[config.mk]
export PLATFORM = asap7
export DESIGN_NAME = bcd_serial_addsub_ctrl
export DESIGN_NICKNAME = d
export VERILOG_FILES = /design/src/rtl/bcd_pkg.sv /design/src/rtl/bcd_serial_addsub_ctrl.sv
export SDC_FILE = /design/constraint.sdc
export NUM_CORES = 1
export LEC_CHECK = 0
export ABC_AREA = 0
export BUFFER_PORTS_ARGS = -buffer_cell BUFx2_ASAP7_75t_R
export CAP_MARGIN = 20
export CORE_MARGIN = 1
export CORE_UTILIZATION = 30
export CORNER = TC
export DETAILED_ROUTE_END_ITERATION = 12
export PLACE_DENSITY = 0.5
export SYNTH_ARGS = -nofsm -noshare
export SYNTH_HDL_FRONTEND = slang
export SYNTH_SLANG_ARGS = --single-unit
[constraint.sdc]
# times in ps, capacitances in fF
create_clock -name clk -period 515 [get_ports clk]
set_clock_uncertainty 20 [all_clocks]
set_input_delay 103 -clock clk [delete_from_list [all_inputs] [get_ports clk]]
set_output_delay 103 -clock clk [all_outputs]
set_load 5 [all_outputs]
[src/rtl/bcd_pkg.sv]
// bcd_pkg: shared BCD constants, sequencer state encoding and operand digit check.
package bcd_pkg;
    localparam int DIG_W = 4;
    localparam logic [DIG_W-1:0] BCD_MAX = 4'd9;
    typedef enum logic [1:0] {S_IDLE, S_ADD, S_RECOMP, S_DONE} state_e;
    function automatic logic bcd_vec_valid(input logic [63:0] vec, input int ndig);
        logic ok;
        ok = 1'b1;
        for (int i = 0; i < 16; i++)
            if (i < ndig && vec[4*i +: 4] > BCD_MAX) ok = 1'b0;
        return ok;
    endfunction
endpackage

[src/rtl/bcd_serial_addsub_ctrl.sv]
// bcd_serial_addsub_ctrl: digit-serial BCD add/subtract sequencer driving an external
// ten's-complement digit adder, LSD first, with recomplement of negative differences.
module bcd_serial_addsub_ctrl
    import bcd_pkg::*;
#(
    parameter int NDIG = 4
) (
    input  logic                  clk,
    input  logic                  rst_n,
    input  logic                  in_valid,
    output logic                  in_ready,
    input  logic [DIG_W*NDIG-1:0] in_a,
    input  logic [DIG_W*NDIG-1:0] in_b,
    input  logic                  in_sub,
    output logic                  out_valid,
    input  logic                  out_ready,
    output logic [DIG_W*NDIG-1:0] out_sum,
    output logic                  out_neg,
    output logic                  out_ovf,
    output logic                  out_err,
    output logic [DIG_W-1:0]      da_dig_a,
    output logic [DIG_W-1:0]      da_dig_b,
    output logic                  da_sub,
    output logic                  da_cin,
    input  logic [DIG_W-1:0]      da_sum,
    input  logic                  da_cout
);
    localparam int W  = DIG_W * NDIG;
    localparam int IW = $clog2(NDIG);
    state_e         state_q, state_d;
    logic [W-1:0]   a_q, a_d, b_q, b_d, res_q, res_d;
    logic [IW-1:0]  idx_q, idx_d;
    logic           sub_q, sub_d, carry_q, carry_d;
    logic           neg_q, neg_d, ovf_q, ovf_d, err_q, err_d;
    logic           last;
    always_ff @(posedge clk or negedge rst_n) begin
        if (!rst_n) begin
            state_q <= S_IDLE;
            a_q     <= '0;
            b_q     <= '0;
            res_q   <= '0;
            idx_q   <= '0;
            sub_q   <= 1'b0;
            carry_q <= 1'b0;
            neg_q   <= 1'b0;
            ovf_q   <= 1'b0;
            err_q   <= 1'b0;
        end else begin
            state_q <= state_d;
            a_q     <= a_d;
            b_q     <= b_d;
            res_q   <= res_d;
            idx_q   <= idx_d;
            sub_q   <= sub_d;
            carry_q <= carry_d;
            neg_q   <= neg_d;
            ovf_q   <= ovf_d;
            err_q   <= err_d;
        end
    end
    assign last = idx_q == IW'(NDIG - 1);
    always_comb begin
        state_d = state_q;
        a_d     = a_q;
        b_d     = b_q;
        res_d   = res_q;
        idx_d   = idx_q;
        sub_d   = sub_q;
        carry_d = carry_q;
        neg_d   = neg_q;
        ovf_d   = ovf_q;
        err_d   = err_q;
        case (state_q)
            S_IDLE: if (in_valid) begin
                a_d     = in_a;
                b_d     = in_b;
                sub_d   = in_sub;
                carry_d = in_sub;
                idx_d   = '0;
                res_d   = '0;
                neg_d   = 1'b0;
                ovf_d   = 1'b0;
                err_d   = !(bcd_vec_valid(64'(in_a), NDIG) && bcd_vec_valid(64'(in_b), NDIG));
                state_d = err_d ? S_DONE : S_ADD;
            end
            S_ADD: begin
                res_d   = {da_sum, res_q[W-1:DIG_W]};
                a_d     = a_q >> DIG_W;
                b_d     = b_q >> DIG_W;
                carry_d = da_cout;
                idx_d   = last ? '0 : idx_q + 1'b1;
                if (last) begin
                    ovf_d   = !sub_q && da_cout;
                    neg_d   = sub_q && !da_cout;
                    // recomplement pass starts with carry-in 1 to form 0 - result
                    carry_d = neg_d ? 1'b1 : da_cout;
                    state_d = neg_d ? S_RECOMP : S_DONE;
                end
            end
            S_RECOMP: begin
                res_d   = {da_sum, res_q[W-1:DIG_W]};
                carry_d = da_cout;
                idx_d   = last ? '0 : idx_q + 1'b1;
                state_d = last ? S_DONE : S_RECOMP;
            end
            default: state_d = out_ready ? S_IDLE : S_DONE;
        endcase
    end
    always_comb begin
        in_ready  = state_q == S_IDLE;
        out_valid = state_q == S_DONE;
        out_sum   = out_valid ? res_q : '0;
        out_neg   = out_valid && neg_q;
        out_ovf   = out_valid && ovf_q;
        out_err   = out_valid && err_q;
        da_dig_a  = state_q == S_ADD ? a_q[DIG_W-1:0] : '0;
        da_dig_b  = state_q == S_ADD ? b_q[DIG_W-1:0] : state_q == S_RECOMP ? res_q[DIG_W-1:0] : '0;
        da_sub    = state_q == S_ADD ? sub_q : state_q == S_RECOMP;
        da_cin    = (state_q == S_ADD || state_q == S_RECOMP) && carry_q;
    end
endmodule
# Yosys cells after proc, flatten, opt, wreduce, memory -nomap -nowiden
# Cells that the tools add are included.
# totals
regBits	57
output_inout_bits	31
wordCells	89
inputBits	42
# op_classes
reduce_logical	22
eq_ne	6
add_sub_neg	1
n_mux	42
n_lt_le_gt_ge	8
# ops
op	n
case mux 16 bit (2 select lines)	3
2-to-1 mux 16 bit	4
> comparator 4 bit (second input constant)	8
2-to-1 mux 1 bit	21
2-to-1 mux 2 bit	6
2-to-1 mux 4 bit	3
AND reduction 2 bit	5
logical AND 1 bit	7
equality test 2 bit (second input constant)	3
case mux 2 bit (3 select lines)	1
!= test 2 bit (second input constant)	2
case mux 1 bit (2 select lines)	2
case mux 2 bit (2 select lines)	1
nonzero test 2 bit	2
zero test 1 bit	3
case mux 1 bit (3 select lines)	1
AND reduction 3 bit	1
nonzero test 3 bit	1
adder 2 x 1 -> 2 bit (second input constant)	1
equality test 2 x 1 -> 1 bit (second input constant)	1
zero test 2 bit	1
OR reduction 2 bit	1
logical OR 1 bit	1

# Depth between registers and ports, before layout
# Gate-level depths: netlist of run 1.
# depth
ltp_word	11
depth_mapped	6
depth_no_buf	4

# Worst setup path before layout of run 1
# No wires, ideal clock.
# synth_timing
kind	reg2out
start	register state_q[1]
end	output da_cin
required_ps	392.0
t_arrival_ps	203.4
slack_ps	188.6
path_stages_with_launch	4
cell_sequence	DFFASRHQNx1 -> XNOR2x2 -> BUFx3 -> NOR2x1
# synth_via
elab_chain_len	3
word_cells_on_any_way	4
classes_between	2 x eq/ne; 2 x reduce/logical
# synth_rtl
item	line	rtl
from (decl)	bcd_serial_addsub_ctrl.sv:30	state_e state_q, state_d;
from (signal assigned)	bcd_serial_addsub_ctrl.sv:49	state_q <= state_d;
equality test 2 x 1 -> 1 bit or equality test 2 bit (tied branches)	bcd_serial_addsub_ctrl.sv:119	da_cin = (state_q == S_ADD || state_q == S_RECOMP) && carry_q;
logical OR 1 bit (*)	bcd_serial_addsub_ctrl.sv:119	
logical AND 1 bit (*)	bcd_serial_addsub_ctrl.sv:119	
to (decl)	bcd_serial_addsub_ctrl.sv:24	output logic da_cin,
# Mark *: on every way between the ends. The rest lies on a longest branch, timed or not.

# Final worst setup path of run 1
# layout_timing
start	register state_q[1]
end	output da_dig_b[0]
# layout_via
elab_chain_len	3
word_cells_on_any_way	4
classes_between	2 x eq/ne; 2 x mux
# layout_rtl
item	line	rtl
equality test 2 bit	bcd_serial_addsub_ctrl.sv:117	da_dig_b = state_q == S_ADD ? b_q[DIG_W-1:0] : state_q == S_RECOMP ? res_q[DIG_W-1:0] : '0;
2-to-1 mux 4 bit	bcd_serial_addsub_ctrl.sv:117	
2-to-1 mux 4 bit (*)	bcd_serial_addsub_ctrl.sv:117	
to (decl)	bcd_serial_addsub_ctrl.sv:22	output logic [DIG_W-1:0] da_dig_b,
# Marks and branches as above.

==> results of run 1 <==
## power by group through the flow
stage                     Clock, mW  Combinational [mW]  Sequential, mW
after floorplan                   0               0.366           0.276
after global placement            0               0.396           0.294
after detailed placement          0               0.398           0.294
after CTS                     0.123               0.399           0.290
after global routing          0.128               0.418           0.295
final                         0.121               0.395           0.289
## metrics by stage
step | setup WS [ps] | hold WS (ps) | power (mW) | area (um^2)
global route | 23.9 | 37.1 | 0.841 | 55.3
finish | 44.8 | 36.1 | 0.805 | 55.3
CTS | 42.1 | 36.6 | 0.812 | 55.3
detailed placement | 111 | 37.1 | 0.693 | 53.2
floorplan | 189 | 35.1 | 0.642 | 47.0
global placement | 117 | 36.7 | 0.690 | 53.2
## logic make-up (layout without fill, tap and decap cells)
logic type / count (synthesis) / count (layout) / share of synthesized area
AO/OA/AOI/OAI: 105 / 105 / 0.280
AND/OR/NAND/NOR: 70 / 70 / 0.141
buffers and inverters: 63 / 134 / 0.0870
flip-flops: 57 / 57 / 0.484
XOR/XNOR: 2 / 2 / 0.00719
other: 1 / 57 / 0.000981
## flip-flops by register name (all words and copies together) (netlist names)
register / count
state_q: 2
idx_q: 2
a_q: 16
res_q: 16
sub_q: 1
err_q: 1
carry_q: 1
ovf_q: 1
b_q: 16
neg_q: 1
## cells in the final DEF (no fill, tap or decap), types with 16 or more instances in the layout
cell	synthesis	routed
OAI22x1	16	16
DFFASRHQNx1	57	57
OA211x2	24	24
OA21x2	16	16
BUFx2	8	72
NOR2x1	26	26
OR3x1	25	25
AOI21x1	24	24
INVx1	41	41
TIEHIx1	1	57
## how the worst min path moves through the flow
stage	end	slack (ps)	cells after the start
floorplan	b_q[9]	35	1
global placement	a_q[8]	37	1
detailed placement	a_q[10]	37	1
CTS	a_q[10]	37	1
global route	res_q[14]	37	2
finish	a_q[6]	36	1
## final cells by class
cell class / instances / share of cell area
clock buffers: 14 / 0.0346
clock inverters: 2 / 0.00290
inverters: 43 / 0.0353
multi-input cells: 177 / 0.345
flip-flops and latches: 57 / 0.391
well taps: 88 / 0.0464
tie cells: 57 / 0.0451
repair buffers: 75 / 0.0997
## layer usage
| metal | vias to the layer above | share of wire | global-route usage |
|---|---|---|---|
| M1 | 1228 | - | - |
| M2 | 1831 | 0.42 | 0.148 |
| M3 | 156 | 0.46 | 0.116 |
| M4 | 39 | 0.090 | 0.0277 |
| M5 | 0 | 0.035 | 0.0199 |
| M6 | 0 | 0 | 0 |
| M7 | - | 0 | 0 |
## critical path, cell delays in order (launching register included)
cell and delay [ps]:
DFFASRHQNx1 113, INVx3 59, NAND2x1 56, OAI22x1 21, BUFx2 34
==> metrics.md, run 1 <==
| Metric | Value |
|---|---|
| Wirelength, routed | between 900 and 1000 um |
| DIE HEIGHT | about 14 um |
| Synth-to-layout area growth | 23.9% |
| Final Max Tran Viols | 0 |
| M4 routed WL | 90 um |
| Inst Count DP | 497 |
| Number of clock sinks | 57 |
| I/O Pins | 73 |
| Synth top area share | 0.484 |
| Placer's final routability congestion estimate | 0.531 |
| LEAKAGE | 35.0 nW |
| Crit path kind | reg2out |
| CP max FO | 27 |
| Library cells used by synthesis | 28 |
| Worst Setup End Kind | output port |
| Mapped Cells | about 300 |
| Port bufs | 72 |
| Skew-Pair Late Insertion Delay | 61 ps |
| Core box area | around 140 um^2 |
| CP Launch Point | state_q[1] |
| TNS Setup | 0 ps |
| Register area share after synthesis | 0.484 |
| Ys Warns | 1 |
| Share of layout cells above drive strength 1 | 0.334 |
| Hold-fix buffers, CTS | 0 |
| Num CTS Buffers | 9 |
| Max Clk Rate | between 2 and 2.5 GHz |
| Syn avg cell area | about 0.15 um^2 |
| GRT Resource Usage Total | 0.0632 |
| Slew @ Worst Pin | between 150 and 200 ps |
| CP endpoint | da_dig_b[0] |
| Rows | 44 |
| WL/cell | just under 2 um |
| Wl on M2 | a little over 400 um |
| Reg2reg path depth | 4 |
| Count leader, synth | DFFASRHQNx1 |
| HPWL after detailed placement | around 730 um |
| Chip width | about 14 um |
| Sequential Area | 21.6 um^2 |
| DRT antenna net count | 0 |
| GR Overflow Total | 0 |
| Post-CTS Resized | 0 |
| Sw frac | 0.445 |
| Drt first pass iters | 3 |
| Power share of the clock group | 0.150 |
| Setup Viol. Count Final | 0 |
| Switching power | 358 uW |
| Fill cell count | between 700 and 800 |
| CTS tree | done |
| R2R setup slack | between 150 and 200 ps |
| Status | completed |
| RSZ-0062 raised after global routing | false |
| Fin. Hold Viols | 0 |
| R2R Path Start | state_q[0] |
| 1st-iter DRT viols | between 100 and 150 |
| Vias in the first global route | 3091 |
| Number of antenna diodes | 0 |
| Commonest cells in the synthesized netlist | 57 x DFFASRHQNx1, 41 x INVx1, 26 x NOR2x1 |
| Crit start category | register |
| Max IR drop VDD | approximately 2.7 mV |
| Hold path startpoint | a_q[6] |
| Fin crit period | approximately 470 ps |
| Final worst path period share | 0.913 |
| Relative slew slack | 0.422 |
| HP Class | reg2reg |
| Yosys top cell by area | DFFASRHQNx1 |
| Layout Utilization | 0.383 |
| DRC errors left | 0 |
| CTS Buffer Depth | 2 |
| Nets | between 400 and 500 |
| DR vias | ~3300 |
| PwrDens | approximately 15000 mW/mm^2 |
| Flop pwr share | 0.359 |
| Critical path data required time | about 400 ps |
| Ys async rst share | 1.00 |
| Combinational Power Share | 0.491 |
| Mapped Area | about 45 um^2 |
| Routed wl M3 | ~460 um |
| Die area | between 200 and 250 um^2 |
| Worst EP arrival | 347 ps |
| Clock Tree Root | BUFx4 |
| Crit Reg-Reg Endpoint | idx_q[1] |
| Setup bufs post-CTS | 0 |
| Fin cells | about 510 |
| Ranking of synthesized cells by area | DFFASRHQNx1 48%, AOI21x1 6.3%, OA211x2 6.3% |
| # H-tree levels | 3 |
| Max-cap violations | 0 |
| Clock transition at the registers of the reported paths | 20 ps |
| Largest net degree at the start of global routing | 36 |
| First-pass GRT wire length | about 1600 um |
| FF+latch count, synth | 57 |
| Vias/cell | between 6 and 7 |
| Area of the multi-input gates | between 15 and 20 um^2 |
| Main synth FF type | DFFASRHQNx1 |
| Pint | roughly 450 uW |
| Starting Density | 0.309 |
Power figures use the tool's default switching activity.
==> run 2: changes to the inputs <==
- PLACE_DENSITY: 0.5 -> default
==> metrics.md, run 2 (same netlist as run 1, synthesis figures left out) <==
| Metric | Value |
|---|---|
| Number of clock sinks | 57 (unchanged) |
| Final hold slack | 36.3 ps (was 36.1 ps) |
| Hold Path End | a_q[10] (was a_q[6]) |
| Core box area | 144 um^2 (unchanged) |
| CTS Buffer Depth | 2 (unchanged) |
| DRT antenna net count | 0 (unchanged) |
| Pint | 435 uW (was 447 uW) |
| Die area | 201 um^2 (unchanged) |
| HPWL after detailed placement | 715 um (was 731 um) |
| Status | completed (unchanged) |
| Largest net degree at the start of global routing | 42 (was 36) |
| Crit start category | register (unchanged) |
| Power share of the clock group | 0.139 (was 0.150) |
| Sw frac | 0.452 (was 0.445) |
| Rows | 44 (unchanged) |
| Setup bufs post-CTS | 0 (unchanged) |
| Fill cell count | 719 (was 755) |
| Wirelength, routed | 971 um (was 995 um) |
| WL/cell | 1.89 um (was 1.94 um) |
| Port bufs | 72 (unchanged) |
| GRT Resource Usage Total | 0.0614 (was 0.0632) |
| Clock transition at the registers of the reported paths | 20 ps (about the same) |
| Share of layout cells above drive strength 1 | 0.334 (unchanged) |
| Num CTS Buffers | 9 (unchanged) |
| Crit path kind | reg2out (unchanged) |
| Worst EP arrival | 353 ps (was 347 ps) |
| CTS tree | done (unchanged) |
| Flop pwr share | 0.366 (was 0.359) |
| Final Max Tran Viols | 0 (unchanged) |
| R2R setup slack | 162 ps (was 168 ps) |
| PwrDens | 14400 mW/mm^2 (was 14600 mW/mm^2) |
| Commonest non-fill, non-tap cell in the layout | BUFx2 (unchanged) |
| Vias in the first global route | 2966 (was 3091) |
| Max IR drop VDD | 3.31 mV (was 2.74 mV) |
| Worst Setup End Kind | output port (unchanged) |
| LEAKAGE | 34.6 nW (was 35.0 nW) |
| RSZ-0062 raised after global routing | false (unchanged) |
| Total power | 794 uW (was 805 uW) |
| Crit Reg-Reg Endpoint | b_q[12] (was idx_q[1]) |
| Min setup slack post-route | 39.4 ps (was 44.8 ps) |
| Critical path data required time | 392 ps (about the same) |
| Nets | 462 (unchanged) |
| # H-tree levels | 3 (unchanged) |
| Max-cap violations | 0 (unchanged) |
| CP Launch Point | state_q[1] (unchanged) |
| DIE HEIGHT | 14.2 um (unchanged) |
| GR Overflow Total | 0 (unchanged) |
| Skew-Pair Late Insertion Delay | 62 ps (was 61 ps) |
| Chip width | 14.2 um (unchanged) |
| Relative slew slack | 0.395 (was 0.422) |
| DRC errors left | 0 (unchanged) |
| Dpl ws | 111 ps (about the same) |
| Number of antenna diodes | 0 (unchanged) |
| Vias/cell | 6.38 (was 6.34) |
| M4 routed WL | 112 um (was 90 um) |
| Post-CTS Resized | 0 (unchanged) |
| Placer's final routability congestion estimate | 0.530 (was 0.531) |
| I/O Pins | 73 (unchanged) |
| Clock Tree Root | BUFx4 (unchanged) |
| Drt first pass iters | 4 (was 3) |
| TNS Setup | 0 ps (unchanged) |
| Starting Density | 0.309 (unchanged) |
| Fin. Hold Viols | 0 (unchanged) |
| Final worst path period share | 0.924 (was 0.913) |
| Combinational Power Share | 0.495 (was 0.491) |
| R2R Path Start | state_q[0] (unchanged) |
| Setup Viol. Count Final | 0 (unchanged) |
| Synth-to-layout area growth | 23.4% (was 23.9%) |
| Wl on M2 | 378 um (was 413 um) |
| Hold Crit Depth | 1 (unchanged) |
| Slew @ Worst Pin | 194 ps (was 185 ps) |
| DR vias | 3274 (was 3254) |
| Switching power | 359 uW (was 358 uW) |
| DP Area | 53.2 um^2 (unchanged) |
| Biggest regs | a_q: 16 flops, b_q: 16 flops, res_q: 16 flops (unchanged) |
| 1st-iter DRT viols | 142 (was 111) |
| Hold path startpoint | a_q[10] (was a_q[6]) |
| First-pass GRT wire length | 1540 um (was 1590 um) |
| CP max FO | 27 (unchanged) |
| Final instance area | 55.0 um^2 (was 55.3 um^2) |
| Routed wl M3 | 440 um (was 456 um) |
| Hold-fix buffers, CTS | 0 (unchanged) |
| Fin crit period | 476 ps (was 470 ps) |
| Commonest cells after routing, fill and taps aside | 73 x BUFx2, 57 x DFFASRHQNx1, 57 x TIEHIx1 (was 72 x BUFx2, 57 x DFFASRHQNx1, 57 x TIEHIx1) |
| Reg2reg path depth | 4 (unchanged) |
| HP Class | reg2reg (unchanged) |
| Max Clk Rate | 2.10 GHz (was 2.13 GHz) |
[run 2: cell types whose count changed in the layout (fill, tap and decap cells not counted), sizes merged]
cell	delta
BUF	-1
INV	+1
[run 2: area by class of cell]
cell class                 instances  area (um^2)  share of cell area
sequential                        57         21.6               0.393
inverter                          43         1.95              0.0355
clock buffer                      13         1.60              0.0291
tap                               88         2.57              0.0466
multi-input combinational        177         19.1               0.346
clock inverter                     3        0.233             0.00424
timing repair buffer              75         5.51               0.100
tie                               57         2.49              0.0453
[run 2: worst max-delay path: stages (launching register included)]
cell and delay (ps):
DFFASRHQNx1 114, INVx3 59, NAND2x1 58, OAI22x1 21
BUFx2 34
[run 2: how the worst max path moves through the flow]
stage | depth (start not counted) | end | slack [ps]
2_1_floorplan | 3 | da_cin | 189
3_3_place_gp | 4 | da_dig_b[2] | 117
3_5_place_dp | 4 | da_dig_b[0] | 111
4_1_cts | 4 | da_dig_b[0] | 41
5_1_grt | 4 | da_dig_b[0] | 23
6_report | 4 | da_dig_b[0] | 39
[run 2: per-layer routing]
metal,global-route usage,part of all wire,vias up
M6,0,0,0
M2,0.144,0.39,1806
M5,0.0197,0.039,0
M1,-,-,1228
M7,0,0,-
M3,0.110,0.45,207
M4,0.0287,0.12,33
[run 2: stage by stage]
| step | cells | utilization |
|---|---|---|
| final | 513 | 0.381 |
| after global routing | 513 | 0.381 |
| after CTS | 513 | 0.381 |
| after detailed placement | 497 | 0.369 |
| after global placement | 497 | 0.369 |
| after floorplan | 354 | - |
[run 2: power by group through the flow]
stage / Sequential, mW / Combinational, mW / Clock [mW]
CTS: 0.291 / 0.396 / 0.112
global route: 0.296 / 0.415 / 0.116
finish: 0.290 / 0.393 / 0.110
global placement: 0.294 / 0.391 / 0
detailed placement: 0.295 / 0.395 / 0
floorplan: 0.276 / 0.366 / 0
==> run 3: changes to the inputs <==
- CTS_BUF_LIST: default -> BUFx16f_ASAP7_75t_R
==> metrics.md, run 3 (same netlist as run 1, synthesis figures left out) <==
| Metric | Value |
|---|---|
| 1st-iter DRT viols | 89 (was 142) |
| First-pass GRT wire length | 1550 um (was 1540 um) |
| Chip width | 14.2 um (unchanged) |
| Vias in the first global route | 3006 (was 2966) |
| CTS tree | done (unchanged) |
| I/O Pins | 73 (unchanged) |
| Fill cell count | 715 (was 719) |
| Rows | 44 (unchanged) |
| PwrDens | 15400 mW/mm^2 (was 14400 mW/mm^2) |
| CP max FO | 27 (unchanged) |
| HP Class | reg2reg (unchanged) |
| Post-CTS Resized | 0 (unchanged) |
| DIE HEIGHT | 14.2 um (unchanged) |
| TNS Setup | 0 ps (unchanged) |
| LEAKAGE | 37.4 nW (was 34.6 nW) |
| Clock transition at the registers of the reported paths | 10 ps (was 20 ps) |
| Slew @ Worst Pin | 195 ps (was 194 ps) |
| Worst Setup End Kind | output port (unchanged) |
| Max IR drop VDD | 3.06 mV (was 3.31 mV) |
| Largest net degree at the start of global routing | 42 (unchanged) |
| Worst EP arrival | 332 ps (was 353 ps) |
| DR vias | 3260 (was 3274) |
| Number of clock sinks | 57 (unchanged) |
| Fin crit period | 455 ps (was 476 ps) |
| R2R Path Start | state_q[0] (unchanged) |
| Drt first pass iters | 4 (unchanged) |
| Vias/cell | 6.35 (was 6.38) |
| Placer's final routability congestion estimate | 0.530 (unchanged) |
| Skew-Pair Late Insertion Delay | 47 ps (was 62 ps) |
| Port bufs | 72 (unchanged) |
| Relative slew slack | 0.389 (was 0.395) |
| Max Clk Rate | 2.20 GHz (was 2.10 GHz) |
| DRC errors left | 0 (unchanged) |
| Final worst path period share | 0.884 (was 0.924) |
| GRT Resource Usage Total | 0.0619 (was 0.0614) |
| DRT antenna net count | 0 (unchanged) |
| Critical path data required time | 392 ps (about the same) |
| Hold path startpoint | a_q[9] (was a_q[10]) |
| Fin. Hold Viols | 0 (unchanged) |
| Final Max Tran Viols | 0 (unchanged) |
| # H-tree levels | 3 (unchanged) |
| Starting Density | 0.309 (unchanged) |
| GR Overflow Total | 0 (unchanged) |
| Core box area | 144 um^2 (unchanged) |
| Crit path kind | reg2out (unchanged) |
| Share of layout cells above drive strength 1 | 0.332 (was 0.334) |
| Status | completed (unchanged) |
| M4 routed WL | 122 um (was 112 um) |
| HPWL after detailed placement | 715 um (unchanged) |
| Number of antenna diodes | 0 (unchanged) |
| RSZ-0062 raised after global routing | false (unchanged) |
| Hold-fix buffers, CTS | 0 (unchanged) |
| Wl on M2 | 371 um (was 378 um) |
| Crit start category | register (unchanged) |
| CTS Buffer Depth | 2 (unchanged) |
| Total power | 873 uW (was 794 uW) |
| WL/cell | 1.89 um (about the same) |
| Num CTS Buffers | 9 (unchanged) |
| CP Launch Point | state_q[1] (unchanged) |
| Nets | 462 (unchanged) |
| Biggest regs | a_q: 16 flops, b_q: 16 flops, res_q: 16 flops (unchanged) |
| Layout Utilization | 0.392 (was 0.381) |
| Die area | 201 um^2 (unchanged) |
| Setup Viol. Count Final | 0 (unchanged) |
| Max-cap violations | 0 (unchanged) |
| Wirelength, routed | 972 um (was 971 um) |
| Commonest non-fill, non-tap cell in the layout | BUFx2 (unchanged) |
| Clock Tree Root | BUFx16f (was BUFx4) |
| Commonest cells after routing, fill and taps aside | 72 x BUFx2, 57 x DFFASRHQNx1, 57 x TIEHIx1 (was 73 x BUFx2, 57 x DFFASRHQNx1, 57 x TIEHIx1) |
| Routed wl M3 | 444 um (was 440 um) |
| Synth-to-layout area growth | 26.8% (was 23.4%) |
| Setup bufs post-CTS | 0 (unchanged) |
[run 3: layer usage]
| metal | part of all wire | up-vias | GRT usage |
|---|---|---|---|
| M3 | 0.46 | 215 | 0.112 |
| M4 | 0.13 | 32 | 0.0319 |
| M6 | 0 | 0 | 0 |
| M2 | 0.38 | 1785 | 0.143 |
| M5 | 0.035 | 0 | 0.0178 |
| M7 | 0 | - | 0 |
| M1 | - | 1228 | - |
[run 3: final timing paths]
path,cells past startpoint,endpoint,slack (ps)
hold / removal,1,a_q[9],37
setup reg to reg,4,a_q[12],163
setup / recovery,4,da_dig_b[0],60
min in group asynchronous,1,res_q[13],70
hold reg to reg,1,a_q[9],37
max in group asynchronous,2,res_q[8],294
[run 3: final cells by class]
| class | instances | area (um^2) | area share |
|---|---|---|---|
| sequential | 57 | 21.6 | 0.382 |
| tap | 88 | 2.57 | 0.0454 |
| multi-input combinational | 177 | 19.1 | 0.337 |
| clock inverter | 7 | 0.452 | 0.00799 |
| timing repair buffer | 75 | 5.51 | 0.0975 |
| inverter | 43 | 1.95 | 0.0346 |
| tie | 57 | 2.49 | 0.0441 |
| clock buffer | 9 | 2.89 | 0.0511 |
[run 3: power breakdown]
part | leakage, nW | switching (mW) | internal, mW
clock network | 5.04 | 0.0635 | 0.123
registers | 9.83 | 0.0721 | 0.220
logic | 22.5 | 0.237 | 0.157
total | 37.4 | 0.373 | 0.500
[run 3: critical path, stage by stage (launching register included)]
cell and delay, ps:
DFFASRHQNx1 110, INVx3 57, NAND2x1 58, OAI22x1 21
BUFx2 34
[run 3: metrics by stage]
step           instances  hold slack [ps]  instance area, um^2  worst slack (ps)
3_3_place_gp         497             36.9                 53.2               117
4_1_cts              513             37.4                 56.5              57.5
6_report             513             36.7                 56.5              59.6
2_1_floorplan        354             35.1                 47.0               189
5_1_grt              513             38.6                 56.5              43.5
3_5_place_dp         497             37.3                 53.2               111
